This design was run with a modified .lib file in place of the original IHP SG13G2 PDK's. Gate delays, capacitances and power were changed (see the excerpt below), so these are not the results of the original IHP SG13G2. The PDK's .lef, .gds and wire RC files are unchanged.

### config.mk
export PLATFORM = ihp-sg13g2
export DESIGN_NAME = pipe_hazard_ctrl
export DESIGN_NICKNAME = d
export VERILOG_FILES = /design/src/rtl/cpu_ctrl_pkg.sv /design/src/rtl/load_use_detect.sv /design/src/rtl/pipe_hazard_ctrl.sv
export SDC_FILE = /design/constraint.sdc
export NUM_CORES = 1
export LEC_CHECK = 0
export ABC_CLOCK_PERIOD_IN_PS = 3510
export BUFFER_PORTS_ARGS = -buffer_cell sg13g2_buf_4
export CORE_MARGIN = 22
export CORE_UTILIZATION = 49
export DETAILED_ROUTE_END_ITERATION = 8
export HOLD_SLACK_MARGIN = 0.12
export LIB_FILES = /design/modified/sg13g2_stdcell_typ_1p20V_25C.lib
export PLACE_DENSITY_LB_ADDON = 0.05
export SYNTH_ARGS = -nofsm -noshare
export SYNTH_HDL_FRONTEND = slang
export SYNTH_SLANG_ARGS = --single-unit
### constraint.sdc
create_clock -name clk -period 3.51 [get_ports clk]
set_clock_uncertainty 0.2 [all_clocks]
set_input_delay 0.1755 -clock clk [delete_from_list [all_inputs] [get_ports clk]]
set_output_delay 0.1755 -clock clk [all_outputs]
set_load 0.02 [all_outputs]
### src/rtl/cpu_ctrl_pkg.sv
// Shared definitions for the front-end pipeline control blocks.
// Holds the controller state encoding and the default geometry constants.
package cpu_ctrl_pkg;

  typedef enum logic [1:0] {
    StRun    = 2'd0,
    StMcWait = 2'd1,
    StHalted = 2'd2
  } ctrl_state_e;

  localparam int unsigned RegAwDefault    = 3;
  localparam int unsigned McCyclesDefault = 4;

endpackage

### src/rtl/load_use_detect.sv
// Combinational load-use hazard compare between the ID sources and the EX load destination.
// Register 0 is compared like any other register.
module load_use_detect
  import cpu_ctrl_pkg::*;
#(
  parameter int unsigned REG_AW = RegAwDefault
) (
  input  logic [REG_AW-1:0] id_rs1_i,
  input  logic [REG_AW-1:0] id_rs2_i,
  input  logic              id_rs1_used_i,
  input  logic              id_rs2_used_i,
  input  logic              ex_memread_i,
  input  logic [REG_AW-1:0] ex_rd_i,
  output logic              load_use_o
);

  always_comb begin
    load_use_o = ex_memread_i & ((id_rs1_used_i & (id_rs1_i == ex_rd_i)) |
                                 (id_rs2_used_i & (id_rs2_i == ex_rd_i)));
  end

endmodule

### src/rtl/pipe_hazard_ctrl.sv
// Front-end hazard/sequencing controller: PC and IF/ID, ID/EX write/flush enables,
// RUN/MC_WAIT/HALTED sequencing and a saturating stall-cycle counter.
module pipe_hazard_ctrl
  import cpu_ctrl_pkg::*;
#(
  parameter int unsigned REG_AW    = RegAwDefault,
  parameter int unsigned MC_CYCLES = McCyclesDefault,
  parameter int unsigned CNT_W     = 16
) (
  input  logic              clk,
  input  logic              rst_n,
  input  logic [REG_AW-1:0] ID_rs1,
  input  logic [REG_AW-1:0] ID_rs2,
  input  logic              ID_rs1_used,
  input  logic              ID_rs2_used,
  input  logic              ID_halt,
  input  logic              EX_memread,
  input  logic [REG_AW-1:0] EX_rd,
  input  logic              EX_branch_taken,
  input  logic              EX_mc_start,
  input  logic              resume,
  output logic              PCwrite,
  output logic              IF_IDwrite,
  output logic              IF_IDflush,
  output logic              ID_EXwrite,
  output logic              ID_EXflush,
  output logic              halted,
  output logic [CNT_W-1:0]  stall_cycles
);

  localparam int unsigned     McW    = $clog2(MC_CYCLES) + 1;
  localparam logic [McW-1:0]  McLoad = McW'(MC_CYCLES - 1);
  localparam logic [CNT_W-1:0] CntMax = '1;

  ctrl_state_e      state_q, state_d;
  logic [McW-1:0]   mc_cnt_q, mc_cnt_d;
  logic [CNT_W-1:0] stall_q, stall_d;

  logic load_use;
  logic pc_we, ifid_we, ifid_fl, idex_we, idex_fl;

  load_use_detect #(
    .REG_AW (REG_AW)
  ) u_load_use_detect (
    .id_rs1_i      (ID_rs1),
    .id_rs2_i      (ID_rs2),
    .id_rs1_used_i (ID_rs1_used),
    .id_rs2_used_i (ID_rs2_used),
    .ex_memread_i  (EX_memread),
    .ex_rd_i       (EX_rd),
    .load_use_o    (load_use)
  );

  always_comb begin
    state_d  = state_q;
    mc_cnt_d = mc_cnt_q;
    pc_we    = 1'b1;
    ifid_we  = 1'b1;
    ifid_fl  = 1'b0;
    idex_we  = 1'b1;
    idex_fl  = 1'b0;
    case (state_q)
      StRun: begin
        if (EX_branch_taken) begin
          ifid_fl = 1'b1;
          idex_fl = 1'b1;
        end else if (EX_mc_start) begin
          pc_we    = 1'b0;
          ifid_we  = 1'b0;
          idex_we  = 1'b0;
          mc_cnt_d = McLoad;
          state_d  = StMcWait;
        end else if (load_use) begin
          // One bubble into EX while PC and IF/ID hold the dependent instruction.
          pc_we   = 1'b0;
          ifid_we = 1'b0;
          idex_fl = 1'b1;
        end else if (ID_halt) begin
          state_d = StHalted;
        end
      end
      StMcWait: begin
        pc_we    = 1'b0;
        ifid_we  = 1'b0;
        idex_we  = 1'b0;
        mc_cnt_d = mc_cnt_q - McW'(1);
        if (mc_cnt_q == McW'(1)) begin
          state_d = StRun;
        end
      end
      StHalted: begin
        pc_we   = 1'b0;
        ifid_we = 1'b0;
        ifid_fl = 1'b1;
        idex_fl = 1'b1;
        if (resume) begin
          state_d = StRun;
        end
      end
      default: state_d = StRun;
    endcase

    stall_d = stall_q;
    if ((state_q != StHalted) && !pc_we && (stall_q != CntMax)) begin
      stall_d = stall_q + CNT_W'(1);
    end
  end

  always_ff @(posedge clk or negedge rst_n) begin
    if (!rst_n) begin
      state_q  <= StRun;
      mc_cnt_q <= '0;
      stall_q  <= '0;
    end else begin
      state_q  <= state_d;
      mc_cnt_q <= mc_cnt_d;
      stall_q  <= stall_d;
    end
  end

  // Reset forces the pipeline registers to hold bubbles regardless of state.
  always_comb begin
    PCwrite      = rst_n & pc_we;
    IF_IDwrite   = rst_n & ifid_we;
    IF_IDflush   = ~rst_n | ifid_fl;
    ID_EXwrite   = rst_n & idex_we;
    ID_EXflush   = ~rst_n | idex_fl;
    halted       = (state_q == StHalted);
    stall_cycles = stall_q;
  end

endmodule

### ihp-sg13g2_excerpts/config.mk
# Some lines of ihp-sg13g2/config.mk
# A value set with ?= is a default, which the design's own settings replace.
export DONT_USE_CELLS += \
sg13g2_lgcp_1 \
sg13g2_sighold \
sg13g2_slgcp_1 \
sg13g2_dfrbp_2
export MIN_ROUTING_LAYER    ?= Metal2
export MAX_ROUTING_LAYER    ?= Metal5
### ihp-sg13g2_excerpts/tech.lef
# Some lines of ihp-sg13g2/lef/sg13g2_tech.lef
LAYER Metal1
  TYPE ROUTING ;
  DIRECTION HORIZONTAL ;
  PITCH 0.42 ;
  WIDTH 0.16 ;
END Metal1
LAYER Metal2
  TYPE ROUTING ;
  DIRECTION VERTICAL ;
  PITCH 0.48 ;
  WIDTH 0.20 ;
END Metal2
LAYER Metal3
  TYPE ROUTING ;
  DIRECTION HORIZONTAL ;
  PITCH 0.42 ;
  WIDTH 0.20 ;
END Metal3
LAYER Metal4
  TYPE ROUTING ;
  DIRECTION VERTICAL ;
  PITCH 0.48 ;
  WIDTH 0.20 ;
END Metal4
LAYER Metal5
  TYPE ROUTING ;
  DIRECTION HORIZONTAL ;
  PITCH 0.42 ;
  WIDTH 0.20 ;
END Metal5
# Some lines of ihp-sg13g2/lef/sg13g2_stdcell.lef
SITE CoreSite
  CLASS CORE ;
  SIZE 0.48 BY 3.78 ;
END CoreSite
### ihp-sg13g2_excerpts/setRC.tcl
# Some lines of ihp-sg13g2/setRC.tcl
# kohm/um and pF/um, for estimates until the routed wires are extracted.
set_layer_rc -layer Metal2 -resistance 2.53519E-03 -capacitance 1.69121E-04
set_layer_rc -layer Metal3 -resistance 1.54329E-03 -capacitance 1.82832E-04
set_layer_rc -layer Metal4 -resistance 6.31424E-04 -capacitance 1.66454E-04
set_layer_rc -layer Metal5 -resistance 6.84051E-04 -capacitance 8.57431E-05
set_wire_rc -signal -resistance 2.07259E-03 -capacitance 1.73072E-04
set_wire_rc -clock -resistance 2.48603E-03 -capacitance 1.44812E-04
### ihp-sg13g2_excerpts/modified/cells.lib
/* Modified .lib (not the original IHP SG13G2 values) */
/* An excerpt, not the whole library; the values are the modified ones that the flow read. It holds,
   for a selection of cell families, the type with the most instances after synthesis of run 1. Some
   cells of the worst setup path after synthesis of run 1 are included. Delay tables are given for
   some arcs of that path, cut to the rows and columns near its slews and loads. Of an arc's
   conditions, only those that set its delay on the path are kept. The other tables are samples, cut
   to their first index points. Everything else is left out. */
/* /design/modified/sg13g2_stdcell_typ_1p20V_25C.lib (modified) */
library (sg13g2_stdcell_typ_1p20V_25C) {
  delay_model : table_lookup;
  capacitive_load_unit (1,pf);
  leakage_power_unit : "1pW";
  time_unit : "1ns";
  voltage_unit : "1V";
  nom_voltage : 1.2;
  power_lut_template (POWER_7x7ds1) {
    variable_1 : input_transition_time;
    variable_2 : total_output_net_capacitance;
  }
  lu_table_template (TIMING_DELAY_7x7ds1) {
    variable_1 : input_net_transition;
    variable_2 : total_output_net_capacitance;
  }
  power_lut_template (passive_POWER_7x1ds1) {
    variable_1 : input_transition_time;
  }
  cell (sg13g2_a21o_1) {
    area : 12.7008;
    cell_leakage_power : 205.785;
    pin (X) {
      direction : "output";
      function : "((A1*A2)+B1)";
      timing () {
        related_pin : "A1";
        timing_sense : positive_unate;
        timing_type : combinational;
        cell_rise (TIMING_DELAY_7x7ds1) {
          index_1 ("0.0186, 0.0966");
          index_2 ("0.001, 0.0234");
          values ( \
            "0.0969224, 0.181752", \
            "0.139972, 0.224951" \
          );
        }
      }
    }
    pin (A1) {
      direction : "input";
      capacitance : 0.00211971;
    }
    pin (A2) {
      direction : "input";
      capacitance : 0.00218973;
    }
    pin (B1) {
      direction : "input";
      capacitance : 0.00205267;
    }
  }
  cell (sg13g2_and2_1) {
    area : 9.072;
    cell_leakage_power : 147.243;
    pin (X) {
      direction : "output";
      function : "(A*B)";
      timing () {
        related_pin : "A";
        timing_sense : positive_unate;
        timing_type : combinational;
        cell_rise (TIMING_DELAY_7x7ds1) {
          index_1 ("0.0186, 0.0966, 0.174");
          index_2 ("0.001, 0.0234");
          values ( \
            "0.0735902, 0.149941", \
            "0.109321, 0.186752", \
            "0.132768, 0.211116" \
          );
        }
      }
    }
    pin (A) {
      direction : "input";
      capacitance : 0.00195777;
    }
    pin (B) {
      direction : "input";
      capacitance : 0.00195281;
    }
  }
  cell (sg13g2_buf_1) {
    area : 7.2576;
    cell_leakage_power : 102.595;
    pin (X) {
      direction : "output";
      function : "A";
    }
    pin (A) {
      direction : "input";
      capacitance : 0.00156174;
    }
  }
  cell (sg13g2_buf_8) {
    area : 23.5872;
    pin (X) {
      direction : "output";
      function : "A";
      timing () {
        related_pin : "A";
        timing_sense : positive_unate;
        timing_type : combinational;
        cell_rise (TIMING_DELAY_7x7ds1) {
          index_1 ("0.0966, 0.174, 0.3294");
          index_2 ("0.001, 0.1872");
          values ( \
            "0.0955521, 0.171049", \
            "0.120642, 0.198141", \
            "0.156921, 0.238973" \
          );
        }
      }
    }
    pin (A) {
      direction : "input";
      capacitance : 0.00591039;
    }
  }
  cell (sg13g2_dfrbpq_1) {
    area : 48.9888;
    cell_leakage_power : 561.568;
    pin (Q) {
      direction : "output";
      function : "IQ";
      timing () {
        related_pin : "CLK";
        timing_sense : non_unate;
        timing_type : rising_edge;
        cell_rise (TIMING_DELAY_7x7ds1) {
          index_1 ("0.0186, 0.0966");
          index_2 ("0.0234, 0.039, 0.0648");
          values ( \
            "0.39437, 0.471472, 0.599401", \
            "0.46227, 0.539579, 0.66687" \
          );
        }
      }
    }
    pin (CLK) {
      direction : "input";
      capacitance : 0.00204956;
      internal_power () {
        rise_power (passive_POWER_7x1ds1) {
          index_1 ("0.0186, 0.0966");
          values ( \
            "0.00596527, 0.00575667" \
          );
        }
      }
    }
    pin (D) {
      direction : "input";
      capacitance : 0.00105052;
    }
    pin (RESET_B) {
      direction : "input";
      capacitance : 0.00376413;
    }
    ff (IQ,IQN) {
      clear : "RESET_B'";
      clocked_on : "CLK";
      next_state : "D";
    }
  }
  cell (sg13g2_inv_1) {
    area : 5.4432;
    cell_leakage_power : 75.6038;
    pin (Y) {
      direction : "output";
      function : "!(A)";
      timing () {
        related_pin : "A";
        timing_sense : negative_unate;
        timing_type : combinational;
        cell_rise (TIMING_DELAY_7x7ds1) {
          index_1 ("0.0186, 0.0966");
          index_2 ("0.001, 0.0234, 0.039");
          values ( \
            "0.0238551, 0.0984804, 0.148639", \
            "0.0462067, 0.14776, 0.199917" \
          );
        }
      }
    }
    pin (A) {
      direction : "input";
      capacitance : 0.00232263;
    }
  }
  cell (sg13g2_mux2_1) {
    area : 18.144;
    cell_leakage_power : 246.339;
    pin (X) {
      direction : "output";
      function : "(!S*A0)+(S*A1)";
      timing () {
        related_pin : "A0";
        timing_sense : positive_unate;
        timing_type : combinational;
        cell_rise (TIMING_DELAY_7x7ds1) {
          index_1 ("0.0186, 0.0966, 0.174");
          index_2 ("0.001, 0.0234");
          values ( \
            "0.0972031, 0.184091", \
            "0.140898, 0.228195", \
            "0.170631, 0.259027" \
          );
        }
      }
    }
    pin (A0) {
      direction : "input";
      capacitance : 0.00208541;
    }
    pin (A1) {
      direction : "input";
      capacitance : 0.00216346;
    }
    pin (S) {
      direction : "input";
      capacitance : 0.00378773;
    }
  }
  cell (sg13g2_nand2_1) {
    area : 7.2576;
    cell_leakage_power : 100.745;
    pin (Y) {
      direction : "output";
      function : "!(A*B)";
    }
    pin (A) {
      direction : "input";
      capacitance : 0.00297251;
    }
    pin (B) {
      direction : "input";
      capacitance : 0.00306746;
    }
  }
  cell (sg13g2_nand3_1) {
    area : 9.072;
    pin (Y) {
      direction : "output";
      function : "!(A*B*C)";
      timing () {
        related_pin : "C";
        timing_sense : negative_unate;
        timing_type : combinational;
        cell_fall (TIMING_DELAY_7x7ds1) {
          index_1 ("0.0966, 0.174, 0.3294, 0.6408");
          index_2 ("0.001, 0.0234");
          values ( \
            "0.113563, 0.306555", \
            "0.136848, 0.342751", \
            "0.168851, 0.404738", \
            "0.210609, 0.507407" \
          );
        }
      }
    }
    pin (A) {
      direction : "input";
      capacitance : 0.00296616;
    }
    pin (B) {
      direction : "input";
      capacitance : 0.00309977;
    }
    pin (C) {
      direction : "input";
      capacitance : 0.00306855;
    }
  }
  cell (sg13g2_nor3_1) {
    area : 9.072;
    cell_leakage_power : 85.5757;
    pin (Y) {
      direction : "output";
      function : "!(A+B+C)";
      internal_power () {
        related_pin : "C";
        rise_power (POWER_7x7ds1) {
          index_1 ("0.0186, 0.0966");
          index_2 ("0.001, 0.0234, 0.039");
          values ( \
            "0.00320484, 0.00355737, 0.00355043", \
            "0.00305919, 0.00332591, 0.00334218" \
          );
        }
      }
    }
    pin (A) {
      direction : "input";
      capacitance : 0.00261955;
    }
    pin (B) {
      direction : "input";
      capacitance : 0.00262937;
    }
    pin (C) {
      direction : "input";
      capacitance : 0.00252192;
    }
  }
  cell (sg13g2_nor3_2) {
    area : 16.3296;
    pin (Y) {
      direction : "output";
      function : "!(A+B+C)";
      timing () {
        related_pin : "C";
        timing_sense : negative_unate;
        timing_type : combinational;
        cell_rise (TIMING_DELAY_7x7ds1) {
          index_1 ("0.0186, 0.0966");
          index_2 ("0.001, 0.0468");
          values ( \
            "0.0629651, 0.344795", \
            "0.0945573, 0.384661" \
          );
        }
      }
    }
    pin (A) {
      direction : "input";
      capacitance : 0.00501093;
    }
    pin (B) {
      direction : "input";
      capacitance : 0.00500407;
    }
    pin (C) {
      direction : "input";
      capacitance : 0.00484751;
    }
  }
  cell (sg13g2_nor4_1) {
    area : 10.8864;
    pin (Y) {
      direction : "output";
      function : "!(A+B+C+D)";
      timing () {
        related_pin : "D";
        timing_sense : negative_unate;
        timing_type : combinational;
        cell_fall (TIMING_DELAY_7x7ds1) {
          index_1 ("0.0186, 0.0966");
          index_2 ("0.001, 0.0234");
          values ( \
            "0.0346164, 0.104358", \
            "0.0695542, 0.168005" \
          );
        }
      }
    }
    pin (A) {
      direction : "input";
      capacitance : 0.00259847;
    }
    pin (B) {
      direction : "input";
      capacitance : 0.00261261;
    }
    pin (C) {
      direction : "input";
      capacitance : 0.00258593;
    }
    pin (D) {
      direction : "input";
      capacitance : 0.00246435;
    }
  }
  cell (sg13g2_o21ai_1) {
    area : 9.072;
    cell_leakage_power : 88.648;
    pin (Y) {
      direction : "output";
      function : "!((A1+A2)*B1)";
      timing () {
        related_pin : "A1";
        timing_sense : negative_unate;
        timing_type : combinational;
        cell_rise (TIMING_DELAY_7x7ds1) {
          index_1 ("0.0186, 0.0966, 0.174");
          index_2 ("0.001, 0.0234, 0.039");
          values ( \
            "0.082215, 0.275061, 0.40711", \
            "0.117278, 0.314919, 0.447317", \
            "0.140077, 0.349031, 0.481913" \
          );
        }
      }
    }
    pin (A1) {
      direction : "input";
      capacitance : 0.00293325;
    }
    pin (A2) {
      direction : "input";
      capacitance : 0.00290632;
    }
    pin (B1) {
      direction : "input";
      capacitance : 0.00279238;
    }
  }
  cell (sg13g2_or4_2) {
    area : 16.3296;
    cell_leakage_power : 175.188;
    pin (X) {
      direction : "output";
      function : "(A+B+C+D)";
      timing () {
        related_pin : "A";
        timing_sense : positive_unate;
        timing_type : combinational;
        cell_fall (TIMING_DELAY_7x7ds1) {
          index_1 ("0.0966, 0.174, 0.3294, 0.6408");
          index_2 ("0.001, 0.0468");
          values ( \
            "0.268197, 0.377543", \
            "0.288498, 0.398191", \
            "0.320587, 0.431839", \
            "0.36741, 0.48338" \
          );
        }
      }
    }
    pin (A) {
      direction : "input";
      capacitance : 0.00220841;
    }
    pin (B) {
      direction : "input";
      capacitance : 0.00214581;
    }
    pin (C) {
      direction : "input";
      capacitance : 0.00211861;
    }
    pin (D) {
      direction : "input";
      capacitance : 0.00204513;
    }
  }
  cell (sg13g2_xor2_1) {
    area : 14.5152;
    cell_leakage_power : 227.325;
    pin (X) {
      direction : "output";
      function : "(A^B)";
      timing () {
        related_pin : "B";
        timing_sense : positive_unate;
        timing_type : combinational;
        when : "!A";
        cell_fall (TIMING_DELAY_7x7ds1) {
          index_1 ("0.0186, 0.0966");
          index_2 ("0.001, 0.0234");
          values ( \
            "0.0987767, 0.173089", \
            "0.136857, 0.212931" \
          );
        }
      }
      internal_power () {
        related_pin : "B";
        rise_power (POWER_7x7ds1) {
          index_1 ("0.0186, 0.0966");
          index_2 ("0.001, 0.0234");
          values ( \
            "0.00660518, 0.00621598", \
            "0.00595742, 0.00590582" \
          );
        }
      }
    }
    pin (A) {
      direction : "input";
      capacitance : 0.00402169;
    }
    pin (B) {
      direction : "input";
      capacitance : 0.00359493;
    }
  }
}
# results with the modified .lib
# Word level (Yosys, flattened, before mapping)
# Index checks and enable logic that the tools add are counted.
# W data, S select, Z words.
[word_totals] in_bits=18 output_inout_bits=22 word_cells=58 reg_bits=21
[op_classes] n_addsub=2 eq_ne=13 muxes=23 reduce_logical=8 bitwise=9
[ops] cell="$add A16 B1 Y16 const B" count=1
[ops] cell="$ne A16 B16 Y1 const B" count=1
[ops] cell="$mux W2" count=6
[ops] cell="$ne A2 B2 Y1 const B" count=5
[ops] cell="$mux W1" count=9
[ops] cell="$pmux W1 S2" count=4
[ops] cell="$eq A3 B3 Y1" count=2
[ops] cell="$mux W3" count=2
[ops] cell="$ne A3 B3 Y1 const B" count=2
[ops] cell="$pmux W2 S3" count=1
[ops] cell="$pmux W3 S2" count=1
[ops] cell="$and A1 B1 Y1" count=5
[ops] cell="$reduce_and A5 Y1" count=1
[ops] cell="$eq A3 B1 Y1 const B" count=1
[ops] cell="$or A1 B1 Y1" count=3
[ops] cell="$reduce_and A3 Y1" count=1
[ops] cell="$sub A3 B1 Y3 const B" count=1
[ops] cell="$eq A2 B1 Y1 const B" count=1
[ops] cell="$eq A2 B2 Y1 const B" count=1
[ops] cell="$logic_and A1 B1 Y1" count=2
[ops] cell="$logic_not A2 Y1" count=1
[ops] cell="$reduce_bool A2 Y1" count=1
[ops] cell="$reduce_or A2 Y1" count=1
[ops] cell="$logic_not A1 Y1" count=1
[ops] cell="$not A1 Y1" count=1

# Depth between registers and ports, before layout
# Gate-level depths: netlist of run 1.
[logic_depth] ltp_word=11 depth_mapped=9 mapped_depth_nobuf=5

# Hierarchy
# From an unflattened synthesis of run 1, not the netlist that was laid out.
[hier_totals] hier_cells=132 area_unflattened_um2=2202.5
[by_module_without_submodules] module="pipe_hazard_ctrl" cells_each=122 seq_area_each_um2=1028.8 area_each_um2=2079.2 instances=1
[by_module_without_submodules] module="load_use_detect" cells_each=10 seq_area_each_um2=0.0 area_each_um2=123.4 instances=1

# Worst setup path before layout of run 1
# OpenSTA, ideal clock, no wires.
[synth_timing] path_type="register to register" start="reg stall_q[0] (netlist: stall_cycles[0])" end="reg stall_q[3] (netlist: stall_cycles[3])" n_path_buf=1 stages_incl_launch_ff=7 setup_slack_ns=1.589 setup_time_ns=0.243 t_arrival_ns=1.478 required_ns=3.067 period_less_slack_ns=1.921 path_cell_list="dfrbpq_1 -> nand3_1 -> or4_2 -> nor3_2 -> buf_8 -> nor4_1 -> xor2_1"
[synth_between] elab_chain_len=2 elab_cells_between_ends=3 cone_classes="1 x add/sub; 1 x eq/ne; 1 x reduce/logical"
[synth_rtl] item="start, declared" line="pipe_hazard_ctrl.sv:37" rtl="logic [CNT_W-1:0] stall_q, stall_d;"
[synth_rtl] item="start signal, assigned" line="pipe_hazard_ctrl.sv:117" rtl="stall_q <= stall_d;"
[synth_rtl] item="branches (longest 2 deep; another with $add A16 B1 Y16)"
# Several ways; the timed one is not identified.
# A chain may end at the register's enable or synchronous reset.

# Worst setup path after layout of run 1
[layout_timing] start="reg state_q[0]" end="reg state_q[1]"
[layout_between] elab_chain_len=3 elab_cells_between_ends=10 cone_classes="7 x eq/ne; 1 x mux; 2 x reduce/logical"
[layout_rtl] item="start, declared" line="pipe_hazard_ctrl.sv:35" rtl="ctrl_state_e state_q, state_d;"
[layout_rtl] item="start signal, assigned" line="pipe_hazard_ctrl.sv:111" rtl="state_q <= StRun;"
[layout_rtl] item="start signal, assigned" line="pipe_hazard_ctrl.sv:115" rtl="state_q <= state_d;"
[layout_rtl] item="$eq A2 B1 Y1, or another cell as far along" line="pipe_hazard_ctrl.sv:62" rtl="case (state_q)"
[layout_rtl] item="$ne A2 B2 Y1 (no line) or $ne A3 B3 Y1 (tied branches)"
[layout_rtl] item="$reduce_and A5 Y1 (no line)"
# Several ways; a longest one is shown, not always the timed one.

# The excerpt's cells in the synthesized netlist of run 1
[synth_cell_usage] cell="dfrbpq_1" count=21 total_area_um2=1028.8
[synth_cell_usage] cell="xor2_1" count=14 total_area_um2=203.2
[synth_cell_usage] cell="nor3_1" count=12 total_area_um2=108.9
[synth_cell_usage] cell="nand2_1" count=10 total_area_um2=72.6
[synth_cell_usage] cell="nor4_1" count=9 total_area_um2=98.0
[synth_cell_usage] cell="inv_1" count=9 total_area_um2=49.0
[synth_cell_usage] cell="nand3_1" count=7 total_area_um2=63.5
[synth_cell_usage] cell="o21ai_1" count=6 total_area_um2=54.4
[synth_cell_usage] cell="a21o_1" count=4 total_area_um2=50.8
[synth_cell_usage] cell="and2_1" count=3 total_area_um2=27.2
[synth_cell_usage] cell="buf_1" count=3 total_area_um2=21.8
[synth_cell_usage] cell="buf_8" count=2 total_area_um2=47.2
[synth_cell_usage] cell="mux2_1" count=2 total_area_um2=36.3
[synth_cell_usage] cell="nor3_2" count=1 total_area_um2=16.3
[synth_cell_usage] cell="or4_2" count=1 total_area_um2=16.3
[synth_cell_usage] cell="other types (11)" count=30 total_area_um2=317.4
[synth_cell_usage] cell="total" count=134 total_area_um2=2211.6

# Cell delays on the worst setup path before layout of run 1
# OpenSTA, ideal clock, no wires.
[synth_path_start] path_type="register to register" launch_clock_arrival_ns=0.0000
[synth_arcs] cell="dfrbpq_1" arc="CLK->Q" edges="rise->rise" input_transition_ns=0.0000 output_load_pF=0.0335 arc_delay_ns=0.4279 t_out_ns=0.4279
[synth_arcs] cell="nand3_1" arc="C->Y" edges="rise->fall" input_transition_ns=0.2553 output_load_pF=0.0125 arc_delay_ns=0.2676 t_out_ns=0.6955
[synth_arcs] cell="or4_2" arc="A->X" edges="fall->fall" input_transition_ns=0.2088 output_load_pF=0.0095 arc_delay_ns=0.3162 t_out_ns=1.0117
[synth_arcs] cell="nor3_2" arc="C->Y" edges="fall->rise" input_transition_ns=0.0664 output_load_pF=0.0138 arc_delay_ns=0.1625 t_out_ns=1.1742
[synth_arcs] cell="buf_8" arc="A->X" edges="rise->rise" input_transition_ns=0.1772 output_load_pF=0.0260 arc_delay_ns=0.1318 t_out_ns=1.3060
[synth_arcs] cell="nor4_1" arc="D->Y" edges="rise->fall" input_transition_ns=0.0345 output_load_pF=0.0035 arc_delay_ns=0.0503 t_out_ns=1.3563
[synth_arcs] cell="xor2_1" arc="B->X" edges="fall->fall" input_transition_ns=0.0656 output_load_pF=0.0011 arc_delay_ns=0.1219 t_out_ns=1.4783
[synth_capture] t_arrival_ns=1.4783 required_ns=3.0672 setup_slack_ns=1.5890

# results with the modified .lib
==> out/results.ini, run 1 <==
[status]
outcome = complete, no violations

[drt]
routed_wl_um = 4420
vias = 1075
wl_per_cell_um = 23.8
first_iter_violations = 80
drtPass1Iterations = 4
ant_nets = 0
drc = 0
via_per_inst = 5.78

[cts]
clk_pin_slew_ps = 60
post_cts.repair.setup_buffers = 0
h-tree-depth = 2
cts-resized-gates = 0
cts_tree = built
cts-buffers-inserted = 5
insertion_delay_ps = 190
root_buffer = buf_2
clock_sinks = 21
clockBufferDepth = 2

[die]
die_w_um = 111
taps = 0
initial_core_util_pct = 51.6
die_y_um = 111
rows = 17
ios = 40
die_area_um2 = 12400
core-area_um2 = 4290

[yosys]
yosysTopAreaCellShare_pct = 46.5
yosysTopAreaCell = dfrbpq_1
synth.area.top_cells = dfrbpq_1, xor2_1, nor3_1
syn_avg_cell_area_um2 = 16.5
synth.net_count = 152
syn_area_um2 = 2210
ys_types = 26
synthCells = 134
ys_seq_area_share_pct = 46.5
synth_warnings = 1
ys_seq_elements = 21

[power_and_ir_drop]
vdd_drop_max_v = 0.00164
power.density_nw_per_um2 = 181
leakagePower_nw = 96.0

[grt]
grt_start_max_net_pins = 9
gr-total-overflow = 0
grt_antenna_before_repair = 0
grt_usage_pct = 5.32
grt_pass1_wl_um = 7140
grt_pass1_vias = 1120

[timing]
fin_crit_sh_pct = 63.1
slew_headroom_pct = 78.3
setup_violations = 0
rsz0062_at_grt = no
timing_hold_violations_final = 0
worstMarginPinSlew_ps = 544
slew_viol_final = 0
fanout_violations = 0
tns_ps = 0
min_period_ps = 2220
fmax_mhz = 451

[setup_path]
cp_max_fo = 8
r2r_end = state_q[1]
cp.required_ps = 3290
crit_path_cell_trace = buf_1 > nor3_1 > inv_1 > a221oi_1 > a22oi_1 > dlygate4sd3_1 > nor2_1
worstPathArrival_ps = 1990
cp_slowest_stage_delay_ps = 440
cp_slowest_cell = dlygate4sd3_1
reg2reg_from = state_q[0]
start_kind = flop
crit_type = reg2reg
worstRegToRegCells = 7
rrSetupSlack_ps = 1290
end_kind = flop

[final_layout]
layout-drive-gt1-share_pct = 24.7
n_antenna_cell = 0
nNetsFinal = 203
area_growth_pct = 29.1
fin_cells = 186
stdcell_area_um2 = 2860
final_common_cell = buf_4
mostFrequentLayoutCells = buf_4, dfrbpq_1, xor2_1

[min_path]
min_to = state_q[0]
min_path_type = in2reg
hold_path_startpoint = EX_mc_start
holdPathStages = 4

[placed_design]
gp_congestion = 0.564
dp_hpwl_um = 3580
dp_cells = 175
place_area_um2 = 2750
portBuffers = 39

[flow_run]
drv_cap = 0

-- state kept, by name, summed over array words and instances, names as in the netlist --
name          flops
state_q           2
mc_cnt_q          3
stall_cycles     16
-- critical path: cells and delay by family (launching register included) --
| family | cells | cell delay (ps) |
|---|---|---|
| AND/OR/NAND/NOR | 2 | 270 |
| AO/OA/AOI/OAI | 2 | 530 |
| flip-flops | 1 | 360 |
| buffers and inverters | 3 | 650 |
-- layout make-up --
type | count | area [um2]
Multi-Input combinational cell | 97 | 1040
Fill cell | 213 | 1430
Clock buffer | 5 | 45.4
Inverter | 9 | 49.0
Clock inverter | 3 | 16.3
Timing Repair Buffer | 51 | 680
Sequential cell | 21 | 1030
-- synth_stat cells (all sizes together) --
master / number
a21o: 4
a221oi: 1
a22oi: 3
and2: 3
and3: 1
and4: 1
buf: 7
dfrbpq: 21
inv: 9
mux2: 2
nand2: 10
nand2b: 5
nand3: 7
nand4: 1
nor2: 8
nor2b: 2
nor3: 13
nor4: 9
o21ai: 6
or2: 1
or4: 1
xnor2: 5
xor2: 14
-- metrics by stage --
step	setup WS [ps]	utilization (%)	power, mW	hold slack (ps)
floorplan	1590	-	0.385	148
global placement	1440	64.0	0.452	259
detailed placement	1390	64.0	0.460	264
CTS	1330	66.6	0.524	203
global route	1150	66.6	0.566	221
finish	1290	66.6	0.517	216
-- power breakdown --
group	switching (mW)	internal [mW]
logic	0.109	0.0865
registers	0.0397	0.221
clock network	0.0418	0.0186
total	0.191	0.326
-- how the worst max path moves through the flow --
stage	start	endpoint	slack [ps]	cells after the start
2_1_floorplan	stall_cycles[0]	stall_cycles[3]	1590	6
3_3_place_gp	stall_cycles[0]	stall_cycles[10]	1440	6
3_5_place_dp	stall_cycles[0]	stall_cycles[10]	1390	6
4_1_cts	state_q[0]	state_q[1]	1330	7
5_1_grt	stall_cycles[0]	stall_cycles[10]	1150	6
6_report	state_q[0]	state_q[1]	1290	7
-- logic make-up after synthesis --
group | Yosys count | synth area share (%)
buffers and inverters | 16 | 6.65
XOR/XNOR | 19 | 12.5
multiplexers | 2 | 1.64
flip-flops | 21 | 46.5
AO/OA/AOI/OAI | 14 | 6.89
AND/OR/NAND/NOR | 62 | 25.8
-- repair_timing --
item	in CTS	in global routing
endpoints found under the hold margin	5	0
setup endpoints to repair	0	0
hold buffers	3	0
-- routing by layer --
layer | routed length, um | vias up | GRT usage, %
Metal5 | 0 | - | 0
Metal4 | 78 | 0 | 0
Metal3 | 2010 | 15 | 8.25
Metal2 | 2340 | 481 | 13.7
Metal1 | - | 579 | -
(Power assumes the default switching activity.)
==> inputs of run 2 (changes only) <==
--- a/config.mk
+++ b/config.mk
@@ -5,7 +5,7 @@
 export SDC_FILE = /design/constraint.sdc
 export NUM_CORES = 1
 export LEC_CHECK = 0
-export ABC_CLOCK_PERIOD_IN_PS = 3510
+export ABC_CLOCK_PERIOD_IN_PS = 2100
 export BUFFER_PORTS_ARGS = -buffer_cell sg13g2_buf_4
 export CORE_MARGIN = 22
 export CORE_UTILIZATION = 49
==> constraint.sdc (replaced) <==
create_clock -name clk -period 2.1 [get_ports clk]
set_clock_uncertainty 0.2 [all_clocks]
set_input_delay 0.105 -clock clk [delete_from_list [all_inputs] [get_ports clk]]
set_output_delay 0.105 -clock clk [all_outputs]
set_load 0.02 [all_outputs]
# results with the modified .lib
==> run 2 against run 1 <==
Effect of this change: setup slack worse by 1100 ps; die area stayed put; global-route usage is 0.10 points higher; largest cell class unchanged; highest routed layer unchanged.
==> out/results.ini, run 2 (same netlist as run 1, synthesis figures left out) <==
[min_path]
min_path_type = in2reg

[drt]
routed_wl_um = 4510
wl_per_cell_um = 22.6
via_per_inst = 5.83
drtPass1Iterations = 4
ant_nets = 0
first_iter_violations = 84
vias = 1160
drc = 0

[cts]
cts_tree = built
h-tree-depth = 2
clockBufferDepth = 2
root_buffer = buf_2
clock_sinks = 21
insertion_delay_ps = 190
cts-buffers-inserted = 5
clk_pin_slew_ps = 60

[grt]
gr-total-overflow = 0
grt_antenna_before_repair = 0
grt_pass1_wl_um = 7270
grt_usage_pct = 5.42
grt_pass1_vias = 1145
grt_start_max_net_pins = 9

[final_layout]
n_antenna_cell = 0
largest_reg_flops = 16
layout-drive-gt1-share_pct = 23.1
area_growth_pct = 33.4
final_common_cell = buf_4
mostFrequentLayoutCells = buf_4, buf_1, dfrbpq_1
nNetsFinal = 216

[timing]
fmax_mhz = 516
hold_ws_ps = 145
fanout_violations = 0
slew_headroom_pct = 89.1
fin_crit_sh_pct = 92.3
min_period_ps = 1940
slew_viol_final = 0
timing_hold_violations_final = 0
setup_violations = 0
worstMarginPinSlew_ps = 275

[setup_path]
start_kind = flop
worstPathArrival_ps = 1700
cp_max_fo = 7
cp.required_ps = 1860
crit_type = reg2reg
end_kind = flop

[die]
rows = 17
taps = 0
core-area_um2 = 4290
die_y_um = 111
die_w_um = 111
ios = 40
die_area_um2 = 12400
initial_core_util_pct = 51.6

[placed_design]
portBuffers = 39
dp_hpwl_um = 3680
gp_congestion = 0.563

[power_and_ir_drop]
vdd_drop_max_v = 0.00219
total_power_mw = 0.877
power.density_nw_per_um2 = 297
leakagePower_nw = 93.2

[status]
outcome = complete, no violations

[flow_run]
drv_cap = 0

[run 2: changes by cell type in the layout (fill, tap and decap cells not counted), sizes merged]
| cell | previous run | this run |
|---|---|---|
| buf | 53 | 66 |
[run 2: final timing paths]
kind	from	endpoint	slack [ps]	cells past startpoint
min in group asynchronous	rst_n	state_q[1]	360	2
max reg2reg	stall_cycles[4]	stall_cycles[6]	160	6
min reg2reg	stall_cycles[2]	stall_cycles[2]	290	1
max in group asynchronous	rst_n	stall_cycles[2]	900	4
max	stall_cycles[4]	stall_cycles[6]	160	6
min	EX_mc_start	state_q[0]	150	4
[run 2: timing repair]
action,4_1_cts,5_1_grt
resized for setup,0,0
hold buffers,3,0
setup buffers,0,4
setup endpoints to repair,0,5
endpoints found under the hold margin,4,0
[run 2: stage by stage]
| stage | setup slack, ps | TNS, ps | util (%) | instances | area (um2) |
|---|---|---|---|---|---|
| 4_1_cts | 107 | 0 | 68.1 | 195 | 2920 |
| 2_1_floorplan | 179 | 0 | - | 134 | 2210 |
| 6_report | 161 | 0 | 68.8 | 199 | 2950 |
| 3_3_place_gp | 182 | 0 | 65.6 | 184 | 2810 |
| 5_1_grt | -35.0 | -35.0 | 68.8 | 199 | 2950 |
| 3_5_place_dp | 143 | 0 | 65.6 | 184 | 2810 |
[run 2: final cells by class]
type / instances / area (um2)
clock buffer: 5 / 45.4
clock inverter: 3 / 16.3
fill: 206 / 1340
inverter: 9 / 49.0
multi-input combinational: 97 / 1040
sequential: 21 / 1030
timing repair buffer: 64 / 775
[run 2: worst max-delay path, stage by stage, from the launching register on]
cell      delay [ps]
dfrbpq_1         410
nand3_1          200
or4_2            310
nor3_2           180
buf_1            180
nor3_1           100
xor2_1           130
[run 2: where the power goes]
group | switching (mW) | total (mW) | internal [mW]
Sequential | 0.0525 | 0.422 | 0.369
Clock | 0.0723 | 0.103 | 0.0311
Combinational | 0.198 | 0.352 | 0.154
Total | 0.323 | 0.877 | 0.554
[run 2: per-layer routing]
layer	GRT usage, %	share of wire (%)	wire [um]	vias to the layer above
Metal5	0	0	0	-
Metal4	0.0787	2.7	121	0
Metal3	8.72	46	2060	28
Metal2	13.5	52	2330	525
Metal1	-	-	-	607
==> inputs of run 3 (changes only) <==
--- a/config.mk
+++ b/config.mk
@@ -5,10 +5,11 @@
 export SDC_FILE = /design/constraint.sdc
 export NUM_CORES = 1
 export LEC_CHECK = 0
-export ABC_CLOCK_PERIOD_IN_PS = 2100
+export ABC_CLOCK_PERIOD_IN_PS = 2200
 export BUFFER_PORTS_ARGS = -buffer_cell sg13g2_buf_4
 export CORE_MARGIN = 22
-export CORE_UTILIZATION = 49
+export CORE_UTILIZATION = 52
+export CTS_CLUSTER_SIZE = 7
 export DETAILED_ROUTE_END_ITERATION = 8
 export HOLD_SLACK_MARGIN = 0.12
 export LIB_FILES = /design/modified/sg13g2_stdcell_typ_1p20V_25C.lib
==> constraint.sdc (replaced) <==
create_clock -name clk -period 2.2 [get_ports clk]
set_clock_uncertainty 0.2 [all_clocks]
set_input_delay 0.11 -clock clk [delete_from_list [all_inputs] [get_ports clk]]
set_output_delay 0.11 -clock clk [all_outputs]
set_load 0.02 [all_outputs]
# results with the modified .lib
==> run 3 against run 2 <==
Effect of this change: worst hold slack gained 23 ps; largest power group unchanged; setup slack got worse by 15 ps; sequential share of layout area grew 0.76 points; power decreased by 4.4%; largest cell class unchanged; combinational power shrank 9.1%; maximum frequency down 5.6%.
==> out/results.ini, run 3 (same netlist as run 1, synthesis figures left out) <==
[status]
outcome = complete, no violations

[power_and_ir_drop]
power.density_nw_per_um2 = 289
total_power_mw = 0.839
vdd_drop_max_v = 0.00307
leakagePower_nw = 89.7

[setup_path]
start_kind = flop
cp.required_ps = 1960
worstPathArrival_ps = 1810
crit_type = reg2reg
cp_max_fo = 8
end_kind = flop

[drt]
wl_metal2_um = 2280
wl_per_cell_um = 23.5
drc = 0
route.metal3.wl_um = 2070
vias = 1103
ant_nets = 0
via_per_inst = 5.77
first_iter_violations = 85
drtPass1Iterations = 4
metal4_length_um = 150
routed_wl_um = 4500

[timing]
fmax_mhz = 487
worstMarginPinSlew_ps = 316
fanout_violations = 0
min_period_ps = 2050
setup_violations = 0
timing_hold_violations_final = 0
tns_ps = 0
slew_headroom_pct = 87.4
slew_viol_final = 0
rsz0062_at_grt = no
fin_crit_sh_pct = 93.4

[grt]
grt_pass1_vias = 1150
grt_start_max_net_pins = 9
grt_pass1_wl_um = 7320
gr-total-overflow = 0
grt_usage_pct = 5.49
grt_antenna_before_repair = 0

[die]
rows = 17
die_y_um = 109
ios = 40
die_area_um2 = 11900
core-area_um2 = 4160
taps = 0
die_w_um = 109
initial_core_util_pct = 53.1

[flow_run]
drv_cap = 0

[final_layout]
nNetsFinal = 208
n_fill_cell = 197
largest_reg_flops = 16
mostFrequentLayoutCells = buf_4, dfrbpq_1, xor2_1
n_antenna_cell = 0
final_common_cell = buf_4
layout-drive-gt1-share_pct = 25.7
area_growth_pct = 31.0

[placed_design]
portBuffers = 39
dp_hpwl_um = 3630
gp_congestion = 0.541

[cts]
clockBufferDepth = 2
insertion_delay_ps = 180
root_buffer = buf_2
cts_tree = built
clk_pin_slew_ps = 60
cts-buffers-inserted = 5
clock_sinks = 21
h-tree-depth = 2

[min_path]
min_path_type = in2reg

==> run 3: changes by cell type in the layout (fill, tap and decap cells not counted), sizes merged <==
cell and delta:
buf -8
==> run 3: through the flow <==
| stage | setup slack [ps] | utilization [%] | instances | instance area, um2 | hold slack [ps] |
|---|---|---|---|---|---|
| after floorplan | 279 | - | 134 | 2210 | 82.7 |
| after global placement | 239 | 66.3 | 177 | 2760 | 200 |
| after detailed placement | 158 | 66.3 | 177 | 2760 | 209 |
| after CTS | 34.4 | 69.0 | 188 | 2870 | 159 |
| after global routing | 8.47 | 69.6 | 191 | 2900 | 174 |
| final | 146 | 69.6 | 191 | 2900 | 168 |
==> run 3: where the power goes <==
part | switching [mW] | total, mW | internal [mW]
Sequential | 0.0659 | 0.421 | 0.355
Combinational | 0.177 | 0.320 | 0.142
Clock | 0.0685 | 0.0982 | 0.0297
Total | 0.312 | 0.839 | 0.527
==> run 3: path summary, 6_finish.rpt <==
path | start | to | slack [ps] | cells after the start
max in group asynchronous | rst_n | stall_cycles[11] | 960 | 4
min reg2reg | stall_cycles[5] | stall_cycles[5] | 300 | 1
max reg2reg | stall_cycles[4] | stall_cycles[3] | 150 | 6
max | stall_cycles[4] | stall_cycles[3] | 150 | 6
min | EX_mc_start | state_q[0] | 170 | 4
min in group asynchronous | rst_n | stall_cycles[0] | 380 | 2
==> run 3: layout make-up <==
type	count	area [um2]	share of cell area (%)
clock buffers	5	45.4	1.57
clock inverters	3	16.3	0.564
inverters	9	49.0	1.69
multi-input cells	97	1040	35.8
flip-flops and latches	21	1030	35.6
repair buffers	56	719	24.8
==> run 3: per-layer routing <==
metal | track usage, % | vias up | part of all wire (%)
Metal3 | 8.57 | 28 | 46
Metal4 | 0.201 | 0 | 3.3
Metal2 | 13.9 | 489 | 51
Metal1 | - | 586 | -
Metal5 | 0 | - | 0
==> run 3: worst max-delay path: stages (launching register included) <==
cell and delay [ps]:
dfrbpq_1 410, nand3_1 230, or4_2 320, nor3_2 220, buf_1 210, nor4_1 110
xor2_1 130
==> run 3: repair_timing <==
item / 4_1_cts / 5_1_grt
hold buffers: 3 / 0
resized for setup: 0 / 2
hold endpoints to repair: 5 / 0
endpoints found under the setup margin: 0 / 13
setup buffers: 0 / 3
